<file path="src/rtl/ex_mem_pipe_pkg.sv">
// Shared types and constants for the EX->MEM pipeline register.
package ex_mem_pipe_pkg;

  localparam int EM_DATA_W = 32;
  localparam int EM_ADDR_W = 10;
  localparam int EM_RAW    = 5;
  localparam int EM_OP_W   = 4;

  localparam logic RstEnable    = 1'b1;
  localparam logic WriteEnable  = 1'b1;
  localparam logic WriteDisable = 1'b0;

  localparam logic [EM_OP_W-1:0] ALUOP_NOP = 4'h0;
  localparam logic [EM_OP_W-1:0] ALUOP_LW  = 4'h1;
  localparam logic [EM_OP_W-1:0] ALUOP_SW  = 4'h2;

  typedef struct packed {
    logic [EM_RAW-1:0]    wd;
    logic                 wreg;
    logic [EM_DATA_W-1:0] wdata;
    logic                 of;
    logic                 zf;
    logic [EM_OP_W-1:0]   aluop;
    logic [EM_ADDR_W-1:0] mem_addr;
    logic [EM_DATA_W-1:0] reg2;
  } ex_mem_bundle_t;

endpackage

</file>
<file path="src/rtl/ex_mem_pipe_skid_buf.sv">
// Generic two-entry valid/ready skid buffer; in_ready comes straight from a flop.
module pipe_skid_buf
  import ex_mem_pipe_pkg::*;
#(
  parameter int W = 8
) (
  input  logic         clk,
  input  logic         rst,
  input  logic         flush,
  input  logic         in_valid,
  output logic         in_ready,
  input  logic [W-1:0] in_data,
  output logic         out_valid,
  input  logic         out_ready,
  output logic [W-1:0] out_data
);

  logic [W-1:0] main_q, main_d;
  logic [W-1:0] skid_q, skid_d;
  logic         main_v_q, main_v_d;
  logic         skid_v_q, skid_v_d;
  logic         acc, pop;

  assign in_ready  = !skid_v_q;
  assign out_valid = main_v_q;
  assign out_data  = main_q;
  assign acc       = in_valid & !skid_v_q;
  assign pop       = main_v_q & out_ready;

  always_comb begin
    main_d   = main_q;
    skid_d   = skid_q;
    main_v_d = main_v_q;
    skid_v_d = skid_v_q;
    if (flush) begin
      // Payload is left in place; only the valid bits are killed.
      main_v_d = 1'b0;
      skid_v_d = 1'b0;
    end else if (skid_v_q) begin
      if (pop) begin
        main_d   = skid_q;
        main_v_d = 1'b1;
        skid_v_d = 1'b0;
      end
    end else if (acc) begin
      if (!main_v_q || pop) begin
        main_d   = in_data;
        main_v_d = 1'b1;
      end else begin
        skid_d   = in_data;
        skid_v_d = 1'b1;
      end
    end else if (pop) begin
      main_v_d = 1'b0;
    end
  end

  always_ff @(posedge clk) begin
    if (rst == RstEnable) begin
      main_q   <= '0;
      skid_q   <= '0;
      main_v_q <= 1'b0;
      skid_v_q <= 1'b0;
    end else begin
      main_q   <= main_d;
      skid_q   <= skid_d;
      main_v_q <= main_v_d;
      skid_v_q <= skid_v_d;
    end
  end

endmodule

</file>
<file path="src/rtl/ex_mem_pipe.sv">
// EX->MEM pipeline register: skid-buffered bundle, gated write enable and ID bypass tap.
module ex_mem_pipe
  import ex_mem_pipe_pkg::*;
#(
  parameter int DATA_W = 32,
  parameter int ADDR_W = 10,
  parameter int RAW    = 5,
  parameter int OP_W   = 4
) (
  input  logic              clk,
  input  logic              rst,
  input  logic              flush,
  input  logic              ex_valid,
  output logic              ex_ready,
  input  logic [RAW-1:0]    ex_wd,
  input  logic              ex_wreg,
  input  logic [DATA_W-1:0] ex_wdata,
  input  logic              ex_of,
  input  logic              ex_zf,
  input  logic [OP_W-1:0]   ex_aluop,
  input  logic [ADDR_W-1:0] ex_mem_addr,
  input  logic [DATA_W-1:0] ex_reg2,
  output logic              mem_valid,
  input  logic              mem_ready,
  output logic [RAW-1:0]    mem_wd,
  output logic              mem_wreg,
  output logic [DATA_W-1:0] mem_wdata,
  output logic              mem_of,
  output logic              mem_zf,
  output logic [OP_W-1:0]   mem_aluop,
  output logic [ADDR_W-1:0] mem_mem_addr,
  output logic [DATA_W-1:0] mem_reg2,
  output logic              fwd_wen,
  output logic [RAW-1:0]    fwd_wd,
  output logic [DATA_W-1:0] fwd_wdata
);

  // Same layout as ex_mem_bundle_t, sized from this instance's parameters.
  typedef struct packed {
    logic [RAW-1:0]    wd;
    logic              wreg;
    logic [DATA_W-1:0] wdata;
    logic              of;
    logic              zf;
    logic [OP_W-1:0]   aluop;
    logic [ADDR_W-1:0] mem_addr;
    logic [DATA_W-1:0] reg2;
  } bundle_t;

  bundle_t in_b, head;

  assign in_b = '{wd: ex_wd, wreg: ex_wreg, wdata: ex_wdata, of: ex_of, zf: ex_zf,
                  aluop: ex_aluop, mem_addr: ex_mem_addr, reg2: ex_reg2};

  pipe_skid_buf #(.W($bits(bundle_t))) u_skid (
    .clk       (clk),
    .rst       (rst),
    .flush     (flush),
    .in_valid  (ex_valid),
    .in_ready  (ex_ready),
    .in_data   (in_b),
    .out_valid (mem_valid),
    .out_ready (mem_ready),
    .out_data  (head)
  );

  assign mem_wd       = head.wd;
  assign mem_wreg     = mem_valid ? head.wreg : WriteDisable;
  assign mem_wdata    = head.wdata;
  assign mem_of       = head.of;
  assign mem_zf       = head.zf;
  assign mem_aluop    = head.aluop;
  assign mem_mem_addr = head.mem_addr;
  assign mem_reg2     = head.reg2;

  assign fwd_wen   = mem_valid & (head.wreg == WriteEnable);
  assign fwd_wd    = head.wd;
  assign fwd_wdata = head.wdata;

endmodule

</file>
<file path="config.mk">
export PLATFORM = asap7
export DESIGN_NAME = ex_mem_pipe
export DESIGN_NICKNAME = d
export VERILOG_FILES = /design/src/rtl/ex_mem_pipe_pkg.sv /design/src/rtl/ex_mem_pipe_skid_buf.sv /design/src/rtl/ex_mem_pipe.sv
export SDC_FILE = /design/constraint.sdc
export NUM_CORES = 1
export LEC_CHECK = 0
export BUFFER_PORTS_ARGS = -buffer_cell BUFx2_ASAP7_75t_R
export CORE_UTILIZATION = 50
export CORNER = TC
export DETAILED_ROUTE_END_ITERATION = 10
export GPL_TIMING_DRIVEN = 1
export PLACE_DENSITY = 0.85
export SLEW_MARGIN = 0
export SYNTH_ARGS = -nofsm -noshare
export SYNTH_HDL_FRONTEND = slang
export SYNTH_SLANG_ARGS = --single-unit
export TNS_END_PERCENT = 50
</file>
<file path="constraint.sdc">
# times in ps, capacitances in fF
create_clock -name clk -period 250 [get_ports clk]
set_clock_uncertainty 10 [all_clocks]
set_input_delay 50 -clock clk [delete_from_list [all_inputs] [get_ports clk]]
set_output_delay 50 -clock clk [all_outputs]
set_load 0.5 [all_outputs]
</file>
## Word level (Yosys, flattened, before mapping)

Index checks and enable logic that the tools add are counted.

| operators by class | value |
|---|---|
| bitwise logic cells | 6 |
| muxes and demuxes | 14 |
| reduce and logical (&&, ||, !) cells | 10 |
| eq/ne operators | 2 |

Operators with widths:

| operator | count |
|---|---|
| $mux 86 | 4 |
| $mux 1 | 10 |
| $reduce_and 4->1 | 2 |
| $reduce_bool 2->1 | 3 |
| $and 1x1->1 | 3 |
| $ne 3x2->1 const B | 1 |
| $not 1->1 | 3 |
| $reduce_and 3->1 | 1 |
| $logic_not 1->1 | 2 |
| $ne 2x2->1 const B | 1 |
| $reduce_or 2->1 | 1 |
| $logic_or 1x1->1 | 1 |

| word-level totals | value |
|---|---|
| word-level logic and storage cells | 36 |
| input bits | 91 |
| output and inout port bits | 126 |
| flip-flop bits (word level) | 174 |

## Logic depth before layout (Yosys ltp)

| depth | value |
|---|---|
| depth after elaboration | 5 |
| gate-level depth with buffers | 7 |
| depth with buffers taken out | 4 |

## By module

Synthesis repeated with hierarchy kept, for this count alone.

| unflattened totals | value |
|---|---|
| cell total of the unflattened synthesis | 906 |
| area total of the unflattened synthesis | 116.800 um2 |

Modules (own cells, without submodules):

| module | cells an instance | instances | seq. area each (um2) | area an instance (um2) |
|---|---|---|---|---|
| pipe_skid_buf | 867 | 1 | 50.738 | 113.884 |
| ex_mem_pipe | 39 | 1 | 0.000 | 2.916 |

## Worst setup path before layout

OpenSTA, ideal clock, no wires.

| timing | value |
|---|---|
| path kind | flip-flop to flip-flop |
| start point | register u_skid.main_v_q (netlist: u_skid.out_valid) |
| end point | register u_skid.main_q[80] (netlist: u_skid.out_data[80]) |
| clock period less this slack | 264.2 ps |
| data required time | 222.1 ps |
| library setup time | 17.9 ps |
| cell stages (with the launch flop) | 8 |
| setup slack | -14.2 ps |
| arrival | 236.3 ps |
| buffers on the path | 3 |
| path through | DFFHQNx1 > OR2x2 > OA211x2 > BUFx6f > BUFx6f > BUFx6f > NOR2x1 > OA21x2 |

| on the way | value |
|---|---|
| word-level cells in the longest chain between the ends | 4 |
| elaborated cells between the ends (all ways) | 6 |
| those cells by class | 1 x eq/ne; 1 x bitwise; 4 x reduce/logical |

Ends and longest elaborated chain:

| item | RTL line | text |
|---|---|---|
| start: declaration | ex_mem_pipe_skid_buf.sv:20 | `logic main_v_q, main_v_d;` |
| start signal: assignment | ex_mem_pipe_skid_buf.sv:67 | `main_v_q <= main_v_d;` |
| $and 1x1->1 / $logic_not 1->1 (equally long branches) | ex_mem_pipe_skid_buf.sv:28, ex_mem_pipe_skid_buf.sv:46 |  |
| $logic_or 1x1->1 | ex_mem_pipe_skid_buf.sv:46 | `if (!main_v_q \|\| pop) begin` |
| $reduce_bool 2->1 (no source line) | -- |  |
| $reduce_and 4->1 (no source line) (*) | -- |  |
| end signal: assignment | ex_mem_pipe_skid_buf.sv:65 | `main_q <= main_d;` |
| end: declaration | ex_mem_pipe_skid_buf.sv:18 | `logic [W-1:0] main_q, main_d;` |

Every way passes the cells marked *; elsewhere a longest branch is shown, timed or not.
A chain may end at the register's enable or synchronous reset.

## Worst setup path in the final report

| timing | value |
|---|---|
| start point | register u_skid.main_v_q (netlist: u_skid.out_valid) |
| end point | register u_skid.main_q[36] (netlist: u_skid.out_data[36]) |

The elaborated chain is that of the path after synthesis.

==> summary.txt <==
Post-route DRC - 0
Hold Crit Endpoint - u_skid.skid_q[27]
Max clock buf depth - 2
Commonest non-fill, non-tap cell in the layout - BUFx2
Boundary Pins - 217
Fin cells - 1374
Mapped Area - 123.2 um2
Fin worst setup slack - -39.17 ps
Die area - 313.1 um2
Hold_sp - ex_reg2[27]
Final hold slack - 3.286 ps
Synth Net Count - 1079
Part of the power in registers - 44.2%
CTS Buf Count - 17
Library cells used by synthesis - 16
Largest net degree at the start of global routing - 65
Filler cells - 1053
Sw Ratio - 22.87%
Most frequent cells in the layout - BUFx2 (333), OA211x2 (174), DFFHQNx1 (174)
P_int - 1539 uW
PwrDens - 12650 nW/um2
Peak supply drop - 4850 uV
Startpoint Class - flip-flop
FF+latch count, synth - 174
WHS Path Cells - 3
Htree depth - 4
Initial Util - 51.10%
Root buffer selected by CTS - BUFx4
CP Class - reg2reg
GRT overflow - 0
Cells after Synth - 988
Clk Latency, worst-skew pair - 89 ps
Vias per cell - 6.712
Comb power frac - 13.6%
Final Hold Fails - 0
Post-layout net count - 1340
Relative slew slack - 62.05%
Worst R2R Path Depth - 7
Status - finished, violations left
Hpwl dp - 1.558 mm
Gp weighted congestion - 0.5311
Slew @ Worst Pin - 121.4 ps
Slew Limit Fails - 0
WL M3 - 1.304 mm
Max-cap violations - 0
Syn_area_per_cell - 0.1247 um2
Reg2Reg Setup Slack - -39 ps
Die X - 17.69 um
Arrival @ worst endpoint - 358 ps
Clk pwr share - 42.1%
Period utilization - 115.7%
Post-Place Cell Area - 131.8 um2
Post-route ant nets - 0
Tot GR Track Use - 9.465%
Setup TNS - -4444 ps
Worst-path clk slew - 18 ps
Core outline area - 241.0 um2
M2 wire length - 982 um
Wirelength per Cell - 1.920 um
Chip height - 17.69 um
Crit-path max FO - 26
NetSw - 456.4 uW
Fin crit period - 289.2 ps
RSZ-0062 raised after global routing - true
Post-route cell area - 157.8 um2
M4 wire length - 222 um
Vias - 9222
Row Count - 57
Worst hold path type - in2reg
TritonRoute pass-1 iters - 4
Post-synthesis sequential area ratio - 41.20%
CTS tree - done
R2R Path Start - u_skid.out_valid
Max Clk Rate - 3458 MHz
P_leak - 0.1731 uW
Vias in the first global route - 8393
Worst flop-to-flop path endpoint - u_skid.out_data[36]
Violated checks - negative setup slack
Antenna diodes - 0
Layout cell share with drive strength beyond 1 - 59.92%
Setup WS pre-CTS - -32.76 ps
Routed WL - 2.638 mm
Initial DRC count - 184
Req. time, crit path - 319 ps
P&R area growth vs syn - 28.12%
# setup viols final - 178
CP Capture Type - flip-flop
Clock sinks - 174
Synth warn - 1
First-pass GRT wire length - 3.978 mm
Count of input and output buffers - 216
# placed instances - 1168
metrics by stage:
stage	power [uW]	utilization, %
after floorplan	1069	-
after global placement	1107	54.68
after detailed placement	1109	54.68
after CTS	1973	62.26
after global routing	2036	65.47
final	1995	65.47
cell families after synthesis:
logic type | Yosys count | share of synthesized area [%]
AO/OA/AOI/OAI | 262 | 23.77
buffers and inverters | 287 | 16.16
flip-flops | 174 | 41.20
AND/OR/NAND/NOR | 265 | 18.87
layer usage:
layer,vias up,global-route usage [%],share of wire (%)
M5,0,3.688,4.9
M1,3649,-,-
M3,572,18.39,49
M7,-,0,0
M4,139,2.559,8.4
M2,4862,21.70,37
M6,0,0,0
power groups by stage:
stage                     clock (uW)  combinational (uW)  sequential [uW]
final                            841                 272              882
after global routing             869                 284              882
after CTS                        846                 244              883
after detailed placement           0                 198              911
after global placement             0                 196              911
after floorplan                    0                 160              909
synthesized netlist by cell type (all sizes together):
cell / instances / area share (%)
BUF: 197 / 13
DFFHQN: 174 / 41
OA211: 174 / 16
NAND2: 173 / 12
INV: 90 / 3.2
NOR2: 88 / 6.3
OA21: 86 / 7.1
AND2: 1 / 0.071
AND4: 1 / 0.083
AO21: 1 / 0.071
AOI21: 1 / 0.095
OR2: 1 / 0.071
OR5: 1 / 0.11
repair_timing:
item,4_1_cts,5_1_grt
endpoints found under the hold margin,87,54
pin swaps,29,18
setup endpoints to repair,176,215
setup buffers,8,4
resized for setup,49,74
gates cloned,13,6
hold buffers,91,54
registers in the layout, indices dropped and copies added, names as in the netlist:
signal	cells
u_skid.out_data	86
u_skid.out_valid	1
u_skid.skid_q	86
u_skid.skid_v_q	1
cell type report:
class / instances / area [um2] / share of cell area [%]
Multi-Input combinational cell: 527 / 53.63 / 33.99
Clock buffer: 24 / 5.832 / 3.696
Inverter: 90 / 4.053 / 2.569
Clock inverter: 6 / 1.006 / 0.6376
Timing Repair Buffer: 439 / 39.21 / 24.85
Tap cell: 114 / 3.324 / 2.107
Sequential cell: 174 / 50.74 / 32.16
worst max-delay path, stage by stage, from the launching register on:
cell      delay, ps
DFFHQNx1         60
BUFx3            23
NOR2x1            9
OA211x2          44
BUFx12f          26
BUFx12f          21
OA211x2          47
OA21x2           24
how the worst max path moves through the flow:
stage | startpoint | end | slack, ps | cells after the start
6_report | u_skid.out_valid | u_skid.out_data[36] | -39 | 7
3_3_place_gp | mem_ready | u_skid.skid_q[18] | -32 | 7
3_5_place_dp | mem_ready | u_skid.skid_q[17] | -33 | 7
4_1_cts | u_skid.skid_v_q | u_skid.skid_q[49] | -23 | 7
2_1_floorplan | u_skid.out_valid | u_skid.out_data[80] | -12 | 7
5_1_grt | u_skid.out_valid | u_skid.out_data[84] | -40 | 9
No activity file was read; power rests on OpenSTA's default activity.
